--- src/rtl/port_link_receiver.sv ---
// Reassembles 6-bit words from pairs of 3-bit toggle-strobed CPU symbols into a FWFT word FIFO; word visible 1 cycle after low symbol.
// Backpressure: a low symbol is withheld (no ack, timer frozen) while the FIFO is full and not being popped that cycle.
module port_link_receiver #(
    parameter int FIFO_DEPTH = 4,
    parameter int TIMEOUT    = 16
) (
    input  logic       clk,
    input  logic       rst_n,
    input  logic [3:0] cpu_port_output,
    output logic [3:0] cpu_port_input,
    output logic [5:0] rx_data,
    output logic       rx_valid,
    input  logic       rx_ready,
    output logic       err_timeout,
    input  logic       err_clear,
    output logic [2:0] fifo_count
);

    localparam int PW = (FIFO_DEPTH > 2) ? $clog2(FIFO_DEPTH) : 1;
    localparam int TW = (TIMEOUT > 2) ? $clog2(TIMEOUT) : 1;

    typedef enum logic {
        IDLE      = 1'b0,
        HAVE_HIGH = 1'b1
    } state_t;

    state_t          state_q, state_d;
    logic            last_tog_q, last_tog_d;
    logic [2:0]      hi_q, hi_d;
    logic [TW-1:0]   timer_q, timer_d;
    logic            err_q, err_d;

    logic [5:0]      mem [FIFO_DEPTH];
    logic [PW-1:0]   wr_ptr, rd_ptr;
    logic [2:0]      count_q;
    logic [5:0]      last_head_q;

    logic            new_sym;
    logic            full;
    logic            empty;
    logic            pop;
    logic            push;
    logic            stall;
    logic            timeout;
    logic [2:0]      sym;

    assign sym     = cpu_port_output[2:0];
    assign new_sym = cpu_port_output[3] != last_tog_q;
    assign full    = count_q == 3'(FIFO_DEPTH);
    assign empty   = count_q == 3'd0;
    assign pop     = !empty && rx_ready;
    // A pop in the same cycle frees a slot, so a full FIFO only stalls when nobody drains it.
    assign stall   = full && !pop;

    always_comb begin
        state_d    = state_q;
        last_tog_d = last_tog_q;
        hi_d       = hi_q;
        timer_d    = timer_q;
        push       = 1'b0;
        timeout    = 1'b0;
        case (state_q)
            IDLE: begin
                if (new_sym) begin
                    hi_d       = sym;
                    timer_d    = '0;
                    last_tog_d = cpu_port_output[3];
                    state_d    = HAVE_HIGH;
                end
            end
            HAVE_HIGH: begin
                if (new_sym) begin
                    if (!stall) begin
                        push       = 1'b1;
                        last_tog_d = cpu_port_output[3];
                        state_d    = IDLE;
                    end
                end else if (timer_q == TW'(TIMEOUT - 1)) begin
                    timeout = 1'b1;
                    hi_d    = 3'd0;
                    state_d = IDLE;
                end else begin
                    timer_d = timer_q + TW'(1);
                end
            end
            default: state_d = IDLE;
        endcase
        // Timeout dominates a coincident clear so the event is never lost.
        err_d = timeout ? 1'b1 : (err_clear ? 1'b0 : err_q);
    end

    always_ff @(posedge clk or negedge rst_n) begin
        if (!rst_n) begin
            state_q    <= IDLE;
            last_tog_q <= 1'b0;
            hi_q       <= 3'd0;
            timer_q    <= '0;
            err_q      <= 1'b0;
        end else begin
            state_q    <= state_d;
            last_tog_q <= last_tog_d;
            hi_q       <= hi_d;
            timer_q    <= timer_d;
            err_q      <= err_d;
        end
    end

    always_ff @(posedge clk) begin
        if (push) begin
            mem[wr_ptr] <= {hi_q, sym};
        end
    end

    always_ff @(posedge clk or negedge rst_n) begin
        if (!rst_n) begin
            wr_ptr      <= '0;
            rd_ptr      <= '0;
            count_q     <= 3'd0;
            last_head_q <= 6'd0;
        end else begin
            if (push) begin
                wr_ptr <= wr_ptr + PW'(1);
            end
            if (pop) begin
                rd_ptr      <= rd_ptr + PW'(1);
                last_head_q <= mem[rd_ptr];
            end
            case ({push, pop})
                2'b10:   count_q <= count_q + 3'd1;
                2'b01:   count_q <= count_q - 3'd1;
                default: count_q <= count_q;
            endcase
        end
    end

    // When empty, present the last word consumed so rx_data stays stable.
    assign rx_data        = empty ? last_head_q : mem[rd_ptr];
    assign rx_valid       = !empty;
    assign fifo_count     = count_q;
    assign err_timeout    = err_q;
    assign cpu_port_input = {last_tog_q, full, state_q == HAVE_HIGH, err_q};

endmodule

--- config.mk ---
export PLATFORM = ihp-sg13g2
export DESIGN_NAME = port_link_receiver
export DESIGN_NICKNAME = d
export VERILOG_FILES = /design/src/rtl/port_link_receiver.sv
export SDC_FILE = /design/constraint.sdc
export NUM_CORES = 1
export LEC_CHECK = 0
export BUFFER_PORTS_ARGS = -buffer_cell sg13g2_buf_2
export CAP_MARGIN = 40
export CORE_MARGIN = 24
export CORE_UTILIZATION = 53
export CTS_CLUSTER_DIAMETER = 80
export DETAILED_ROUTE_END_ITERATION = 16
export GPL_TIMING_DRIVEN = 0
export PLACE_DENSITY = 0.75
export SETUP_SLACK_MARGIN = 0.15
export SLEW_MARGIN = 30
export SYNTH_ARGS = -nofsm -noshare
export SYNTH_HDL_FRONTEND = slang
export SYNTH_SLANG_ARGS = --single-unit
--- constraint.sdc ---
create_clock -name clk -period 2.2 [get_ports clk]
set_input_delay 0.44 -clock clk [delete_from_list [all_inputs] [get_ports clk]]
set_output_delay 0.44 -clock clk [all_outputs]
set_load 0.01 [all_outputs]
==> metrics.txt, run 1 <==
outcome=complete, no violations; Top Ports=23; Worst Hold Depth=2; # H-tree levels=3; overall routed net length=6370 um; RSZ-0062 raised after global routing=false; Cell Rows=22; CTS sink cnt=47; Synth Area per Inst=21.9 um^2; Max clock buf depth=2; DR WL/cell=25.3 um; max-fanout violation count=0; vias in the first global route=between 1,500 and 2,000; Cells after Synth=191; Max Cap Viol=0; Slew headroom=0.873; worst vdd ir=4480 uV; number of CTS-inserted buffers=9; minimum clock period=1.55 ns; power per cell area=648 mW/mm^2; chip height=137 um; Crit path max-delay family=simple AND/OR/NAND/NOR gates; slowest CP cell=nor3_2; number of antenna diodes=0; Die X=137 um; CTS tree=built; Critical R2R Launch=last_tog_q$_DFFE_PN0P_; Worst-Skew Late Latency=around 0.23 ns; Residual DRC=0; reg2reg path depth=6; crit start category=register; worst path buffer plus inverter count=1; CP max stage delay=a little over 0.3 ns; final setup skew=a little under 0.002 ns; R2R setup slack=about 0.86 ns; hold endpoint=err_timeout$_DFFE_PN0P_; Least-Margin Pin Slew=~0.32 ns; via density per instance=5.98; Synth area leaders=dfrbpq_1 (55%), mux2_1 (17%), mux4_1 (5.5%); drt pass-1 iters=4; Congestion Overflow GR=0; Finished Cell Area=0.00473 mm^2; pin count of the biggest net entering global routing=9; routability cong.=0.471; Tapcells=0; Metal4 WL post-DR=67 um; Final nets=261; antenna-violating nets left=0; Leakage=195 nW; Core Footprint=0.00738 mm^2; share of cells above drive strength 1=0.167; WHS=approximately 0.31 ns; Setup TNS Final=0 ns; Resized Gates After CTS=0; Max Freq=0.645 GHz; placed insts=242; DIE AREA=0.0187 mm^2; Req. time, crit path=1.76 ns; yosys warns=1; Initial Utilization=0.566; crit path max fanout=8; dpl hpwl=between 4000 and 5000 um; first-pass GRT wire length=about 10,000 um; Routed Metal2 length=3180 um; Max Slew Vio Count=0; final setup violating endpoints=0; Synth top area share=0.551; drt first-iter violations=75; #FFs+latches synth=47; CP Capture Type=output pin; leading area contributor after synthesis=dfrbpq_1; Hold Crit Start=err_timeout$_DFFE_PN0P_; RR Endpoint=fifo_count[2]$_DFFE_PN0P_; Placed Area=0.00459 mm^2; Seq/Total Area, Yosys=0.551; CTS root buf=buf_4; Worst Path Arrival=1.11 ns; Synth Cell Area=0.00418 mm^2; Crit Path Class=register to output pin; area grow syn2layout=13.1%; Setup Fix Bufs, Post-CTS=0; Buffers on Ports=22; period utilisation layout=0.705; initial antenna violation count=0; Tot GR Track Use=0.0479; fin cells=252; Critical Path Stages=3; Critical Path, Cell by Cell=nor3_2 > mux2_1 > buf_2; Fin. Hold Viols=0; Clock transition at path regs=~0.040 ns; Metal3 wire len=3120 um; Hold Buf Count CTS=0; Hold Crit Class=register to register; Vias=1,506; fin util=0.640; count of cell types in the netlist=28
==> flip-flops by register name, summed over array words and instances, names as in the netlist <==
name and count:
wr_ptr 2, last_head_q 6, last_tog_q 1, hi_q 3
timer_q 4, err_timeout 1, rd_ptr 2, state_q 1
fifo_count 3, mem 24
==> how the worst max path moves through the flow <==
stage,start,endpoint,slack (ns)
2_1_floorplan,cpu_port_output[3],fifo_count[2]$_DFFE_PN0P_,0.98
3_3_place_gp,cpu_port_output[3],fifo_count[2]$_DFFE_PN0P_,0.77
3_5_place_dp,cpu_port_output[3],fifo_count[2]$_DFFE_PN0P_,0.59
4_1_cts,fifo_count[1]$_DFFE_PN0P_,rx_data[1],0.62
5_1_grt,fifo_count[1]$_DFFE_PN0P_,rx_data[1],0.54
6_report,fifo_count[1]$_DFFE_PN0P_,rx_data[1],0.65
==> synth_stat cells, drive strengths merged <==
cell,count
a21oi,11
a221oi,1
and2,1
buf,14
dfrbpq,47
inv,9
mux2,39
mux4,6
nand2,6
nand2b,1
nand3,8
nand4,9
nor2,7
nor2b,2
nor3,12
nor4,1
o21ai,9
or2,1
tiehi,1
xnor2,5
xor2,1
==> worst register-to-register path, stage by stage (launching register included) <==
cell      delay, ns
dfrbpq_1       0.22
xor2_1         0.31
buf_8          0.16
buf_1          0.17
nand4_1        0.18
nor3_1         0.11
a221oi_1       0.06
==> logic make-up after synthesis <==
family / count (synthesis) / synth area share
other cells: 1 / 0.00174
flops: 47 / 0.551
xor+xnor: 6 / 0.0208
simple gates: 48 / 0.105
compound gates: 21 / 0.0482
mux: 45 / 0.224
buf+inv: 23 / 0.0495
==> layer usage <==
layer | GRT usage | share of wire | vias to the layer above
Metal1 | - | - | 826
Metal2 | 0.110 | 0.50 | 665
Metal3 | 0.0842 | 0.49 | 15
Metal4 | 0 | 0.011 | 0
Metal5 | 0 | 0 | -
==> power breakdown <==
part,internal [W],switching [W],total (W)
Clock,0.000152,0.000176,0.000328
Sequential,0.00167,0.000161,0.00183
Combinational,0.000541,0.000364,0.000905
Total,0.00236,0.000701,0.00306
==> placed cells by master (no fill, tap or decap), types with 8 or more instances in the layout <==
cell / instances
tiehi: 24
inv_1: 9
nand4_1: 9
dfrbpq_1: 47
buf_1: 13
nor3_1: 11
o21ai_1: 9
buf_4: 14
a21oi_1: 10
mux2_1: 39
buf_2: 23
nand3_1: 8
==> layout make-up <==
type	instances	area [um^2]
clock buffer	9	131
timing repair buffer	28	243
inverter	9	50.8
tie	24	174
fill	356	2660
sequential	47	2300
multi-input combinational	120	1670
buffer	14	156
clock inverter	1	5.44
==> through the flow <==
| step | total power (W) | setup slack (ns) |
|---|---|---|
| 2_1_floorplan | 0.00250 | 0.982 |
| 3_3_place_gp | 0.00274 | 0.772 |
| 3_5_place_dp | 0.00277 | 0.588 |
| 4_1_cts | 0.00310 | 0.620 |
| 5_1_grt | 0.00324 | 0.537 |
| 6_report | 0.00306 | 0.649 |
No activity file was read; power rests on OpenSTA's default activity.
==> inputs of run 2 (changes only) <==
--- a/config.mk
+++ b/config.mk
@@ -8,11 +8,11 @@
 export BUFFER_PORTS_ARGS = -buffer_cell sg13g2_buf_2
 export CAP_MARGIN = 40
 export CORE_MARGIN = 24
-export CORE_UTILIZATION = 53
+export CORE_UTILIZATION = 52
 export CTS_CLUSTER_DIAMETER = 80
 export DETAILED_ROUTE_END_ITERATION = 16
 export GPL_TIMING_DRIVEN = 0
-export PLACE_DENSITY = 0.75
+export PLACE_DENSITY = 0.77
 export SETUP_SLACK_MARGIN = 0.15
 export SLEW_MARGIN = 30
 export SYNTH_ARGS = -nofsm -noshare
==> constraint.sdc (replaced) <==
create_clock -name clk -period 1.4 [get_ports clk]
set_input_delay 0.28 -clock clk [delete_from_list [all_inputs] [get_ports clk]]
set_output_delay 0.28 -clock clk [all_outputs]
set_load 0.01 [all_outputs]
==> metrics.txt, run 2 (synthesis results as in run 1) <==
Sequential Power Share=0.582; minimum clock period=about 1.3 ns; initial antenna violation count=0; via density per instance=around 5.9; Leakage=~210 nW; Fin. Hold Viols=0; CTS sink cnt=47; crit start category=register; max-fanout violation count=0; Cell Rows=23; routability cong.=0.481; Combinational Power Share=0.314; RSZ-0062 raised after global routing=true; drt pass-1 iters=4; biggest regs=mem (24), last_head_q (6), timer_q (4); Tot GR Track Use=0.0511; Max Slew Vio Count=0; number of CTS-inserted buffers=9; Clk pwr share=0.104; Hold Crit Class=input pin to register; area grow syn2layout=16.1%; P_int=0.00381 W; power per cell area=approximately 1000 mW/mm^2; vias in the first global route=1,660; pin count of the biggest net entering global routing=9; Finished Cell Area=0.00486 mm^2; Worst Path Arrival=1.01 ns; Final nets=between 200 and 300; Buffers on Ports=22; total power=0.00497 W; Max Freq=~0.78 GHz; period utilisation layout=0.918; crit path max fanout=8; Clock transition at path regs=0.05 ns; final setup violating endpoints=0; Psw=0.00116 W; commonest non-fill, non-tap cell in the layout=dfrbpq_1; Placed Area=0.00459 mm^2; Die X=138 um; Initial Utilization=0.539; outcome=complete, no violations; largest reg by FF count=mem; # H-tree levels=3; antenna-violating nets left=0; Req. time, crit path=1.12 ns; CP Capture Type=output pin; dpl hpwl=4960 um; Tapcells=0; number of antenna diodes=0; Max clock buf depth=2; final setup skew=0.00282 ns; CTS tree=built; most frequent cells in the layout=dfrbpq_1 (44), mux2_1 (39), buf_2 (25); chip height=138 um; Worst-Skew Late Latency=0.23 ns; Vias=1,567; Max Cap Viol=0; drt first-iter violations=166; Top Ports=23; CTS root buf=buf_4; WHS=0.240 ns; number of flip-flops in the largest register=24; overall routed net length=roughly 6700 um; Hold Buf Count CTS=0; Slew headroom=0.903; Least-Margin Pin Slew=about 0.24 ns; Congestion Overflow GR=0; fraction of power spent switching nets=0.234; Core Footprint=approximately 0.0078 mm^2; Setup TNS Final=0 ns; share of cells above drive strength 1=0.186; first-pass GRT wire length=11,000 um; DR WL/cell=25.4 um; Residual DRC=0; DIE AREA=between 0.015 and 0.02 mm^2; Crit Path Class=register to output pin; worst vdd ir=3940 uV
## run 2: cell count changes in the layout (fill, tap and decap cells not counted), sizes merged
cell,delta
buf,+12
## run 2: worst max-delay path, cell delays in order (launching register included)
cell      delay (ns)
dfrbpq_1        0.19
buf_8           0.10
mux4_1          0.27
mux2_1          0.13
buf_2           0.09
## run 2: cell type report
class                      instances  area (um^2)
clock inverter                     1         5.44
buffer                            14          172
inverter                           9         50.8
fill                             390         2900
sequential                        47         2310
timing repair buffer              40          350
tie                               24          174
multi-input combinational        120         1670
clock buffer                       9          131
## run 2: stage by stage
stage          setup WS [ns]  cells   util
3_5_place_dp         -0.0956    242  0.592
3_3_place_gp           0.125    236  0.586
2_1_floorplan          0.342    214      -
4_1_cts                0.102    256  0.617
6_report               0.115    264  0.626
5_1_grt               0.0676    264  0.626
## run 2: repair_timing
action,CTS,global route
setup buffers,4,8
gates resized for setup,4,4
setup endpoints to repair,11,15
pin swaps,2,3
## run 2: layer usage
layer / global-route usage / wire length, um / part of all wire
Metal5: 0 / 0 / 0
Metal4: 0 / 120 / 0.018
Metal3: 0.0744 / 2880 / 0.43
Metal2: 0.138 / 3710 / 0.55
## run 2: worst paths after layout
check,start,to,slack [ns],cells after the start
worst max-delay path,rd_ptr[0]$_DFFE_PN0P_,rx_data[3],0.11,4
worst min-delay path,err_clear,err_timeout$_DFFE_PN0P_,0.24,3
worst max register to register,fifo_count[2]$_DFFE_PN0P_,mem[1][1]$_DFFE_PP_,0.24,6
worst min register to register,err_timeout$_DFFE_PN0P_,err_timeout$_DFFE_PN0P_,0.31,2
max in group asynchronous,rst_n,state_q$_DFF_PN0_,0.58,3
min in group asynchronous,rst_n,rd_ptr[1]$_DFFE_PN0P_,0.25,1
## run 2: power by group through the flow
stage / registers (W) / clock network [W] / logic, W
5_1_grt: 0.00295 / 0.000585 / 0.00171
2_1_floorplan: 0.00282 / 0 / 0.00110
3_3_place_gp: 0.00289 / 0 / 0.00142
6_report: 0.00289 / 0.000518 / 0.00156
3_5_place_dp: 0.00292 / 0 / 0.00145
4_1_cts: 0.00290 / 0.000535 / 0.00154
==> inputs of run 3 (changes only) <==
--- a/config.mk
+++ b/config.mk
@@ -7,12 +7,14 @@
 export LEC_CHECK = 0
 export BUFFER_PORTS_ARGS = -buffer_cell sg13g2_buf_2
 export CAP_MARGIN = 40
+export CELL_PAD_IN_SITES_DETAIL_PLACEMENT = 1
+export CELL_PAD_IN_SITES_GLOBAL_PLACEMENT = 1
 export CORE_MARGIN = 24
-export CORE_UTILIZATION = 52
-export CTS_CLUSTER_DIAMETER = 80
+export CORE_UTILIZATION = 44
+export CTS_CLUSTER_DIAMETER = 50
 export DETAILED_ROUTE_END_ITERATION = 16
 export GPL_TIMING_DRIVEN = 0
-export PLACE_DENSITY = 0.77
+export PLACE_DENSITY_LB_ADDON = 0.1
 export SETUP_SLACK_MARGIN = 0.15
 export SLEW_MARGIN = 30
 export SYNTH_ARGS = -nofsm -noshare
==> metrics.txt, run 3 (synthesis results as in run 1) <==
Clock transition at path regs=0.04 ns; CP Capture Type=output pin; CTS root buf=buf_4; sequential standard cell area=0.00231 mm^2; DR WL/cell=29.4 um; outcome=complete, no violations; Max Slew Vio Count=0; crit start category=register; multi-input logic area=0.00167 mm^2; routability cong.=0.491; worst vdd ir=5210 uV; Die X=around 150 um; via density per instance=about 6; slowest CP cell=mux4_1; CTS tree=built; initial antenna violation count=0; pin count of the biggest net entering global routing=9; minimum clock period=around 1.3 ns; Initial Utilization=0.454; Routed Metal2 length=~4100 um; final setup violating endpoints=0; Congestion Overflow GR=0; commonest non-fill, non-tap cell in the layout=dfrbpq_1; Max Freq=0.781 GHz; Max Cap Viol=0; period utilisation layout=0.915; CP max stage delay=0.26 ns; most frequent cells in the layout=dfrbpq_1 (44), mux2_1 (39), buf_2 (25); Metal3 wire len=around 3400 um; Tot GR Track Use=0.0514; chip height=145 um; Top Ports=23; final setup skew=0.00435 ns; Crit path max-delay family=multiplexers; RSZ-0062 raised after global routing=true; reg2reg path depth=6; Hold Buf Count CTS=0; Slew headroom=0.905; overall routed net length=7610 um; number of antenna diodes=0; crit path max fanout=7; Least-Margin Pin Slew=0.237 ns; placed insts=243; biggest regs=mem (24), last_head_q (6), timer_q (4); DIE AREA=0.0212 mm^2; vias in the first global route=between 1,500 and 2,000; Placed Area=0.00460 mm^2; fin util=0.526; Finished Cell Area=0.00485 mm^2; Hold Crit Class=input pin to register; Fin. Hold Viols=0; share of cells above drive strength 1=0.193; drt pass-1 iters=4; Worst Hold Depth=3; first-pass GRT wire length=~12,000 um; Worst-Skew Late Latency=0.23 ns; Cell Rows=25; Buffers on Ports=22; Residual DRC=0; Worst Path Arrival=1.00 ns; antenna-violating nets left=0; Core Footprint=0.00921 mm^2; Req. time, crit path=1.12 ns; Critical Path, Cell by Cell=buf_16 > mux4_1 > mux2_1 > buf_2; total power=0.00501 W; Critical Path Stages=4; dpl hpwl=between 5000 and 6000 um; largest reg by FF count=mem; drt first-iter violations=between 70 and 80; number of CTS-inserted buffers=9; Vias=between 1,500 and 2,000; Setup TNS Final=0 ns; Max clock buf depth=2; area grow syn2layout=15.9%; Tapcells=0; number of flip-flops in the largest register=24; Leakage=about 280 nW; # H-tree levels=3; fin cells=259; Final nets=268; worst path buffer plus inverter count=2; max-fanout violation count=0; CTS sink cnt=between 40 and 50; power per cell area=1030 mW/mm^2; fillcell total=581; Metal4 WL post-DR=roughly 190 um; Crit Path Class=register to output pin
==> run 3: final timing paths <==
path / from / to / slack [ns]
max in group asynchronous: rst_n / last_head_q[3]$_DFFE_PN0P_ / 0.75
min in group asynchronous: rst_n / timer_q[1]$_DFFE_PN0P_ / 0.35
worst max-delay path: rd_ptr[0]$_DFFE_PN0P_ / rx_data[3] / 0.12
worst min-delay path: err_clear / err_timeout$_DFFE_PN0P_ / 0.24
worst min register to register: err_timeout$_DFFE_PN0P_ / err_timeout$_DFFE_PN0P_ / 0.31
worst max register to register: last_tog_q$_DFFE_PN0P_ / fifo_count[1]$_DFFE_PN0P_ / 0.26
==> run 3: repair_timing <==
item / in CTS / in global routing
setup buffers: 3 / 3
gates resized for setup: 4 / 6
endpoints found under the setup margin: 12 / 31
pin swaps: 2 / 2
cloned: 0 / 0
==> run 3: stage by stage <==
step	setup slack, ns	hold slack [ns]
floorplan	0.342	0.281
global placement	0.115	0.289
detailed placement	-0.141	0.295
CTS	0.0827	0.227
global route	0.0454	0.222
finish	0.119	0.239
==> run 3: area by class of cell <==
cell class,instances,share of cell area
Timing Repair Buffer,35,0.0648
Clock inverter,1,0.00112
Multi-Input combinational cell,120,0.344
Inverter,9,0.0105
Tie cell,24,0.0359
Sequential cell,47,0.476
Clock buffer,9,0.0270
Buffer,14,0.0401
==> run 3: per-layer routing <==
layer,global-route usage,part of all wire,vias to the layer above
Metal1,-,-,840
Metal2,0.130,0.53,727
Metal3,0.0799,0.44,22
Metal4,0.00172,0.025,0
Metal5,0,0,-
==> run 3: power by group <==
group / switching (W) / total (W) / internal (W)
logic: 0.000648 / 0.00158 / 0.000936
registers: 0.000276 / 0.00291 / 0.00263
clock network: 0.000277 / 0.000515 / 0.000238
total: 0.00120 / 0.00501 / 0.00381
==> run 3: worst reg2reg max path, stage delays in order (launching register included) <==
cell	delay, ns
dfrbpq_1	0.23
xor2_1	0.19
buf_8	0.12
buf_2	0.12
nand4_1	0.18
o21ai_1	0.08
mux2_1	0.11
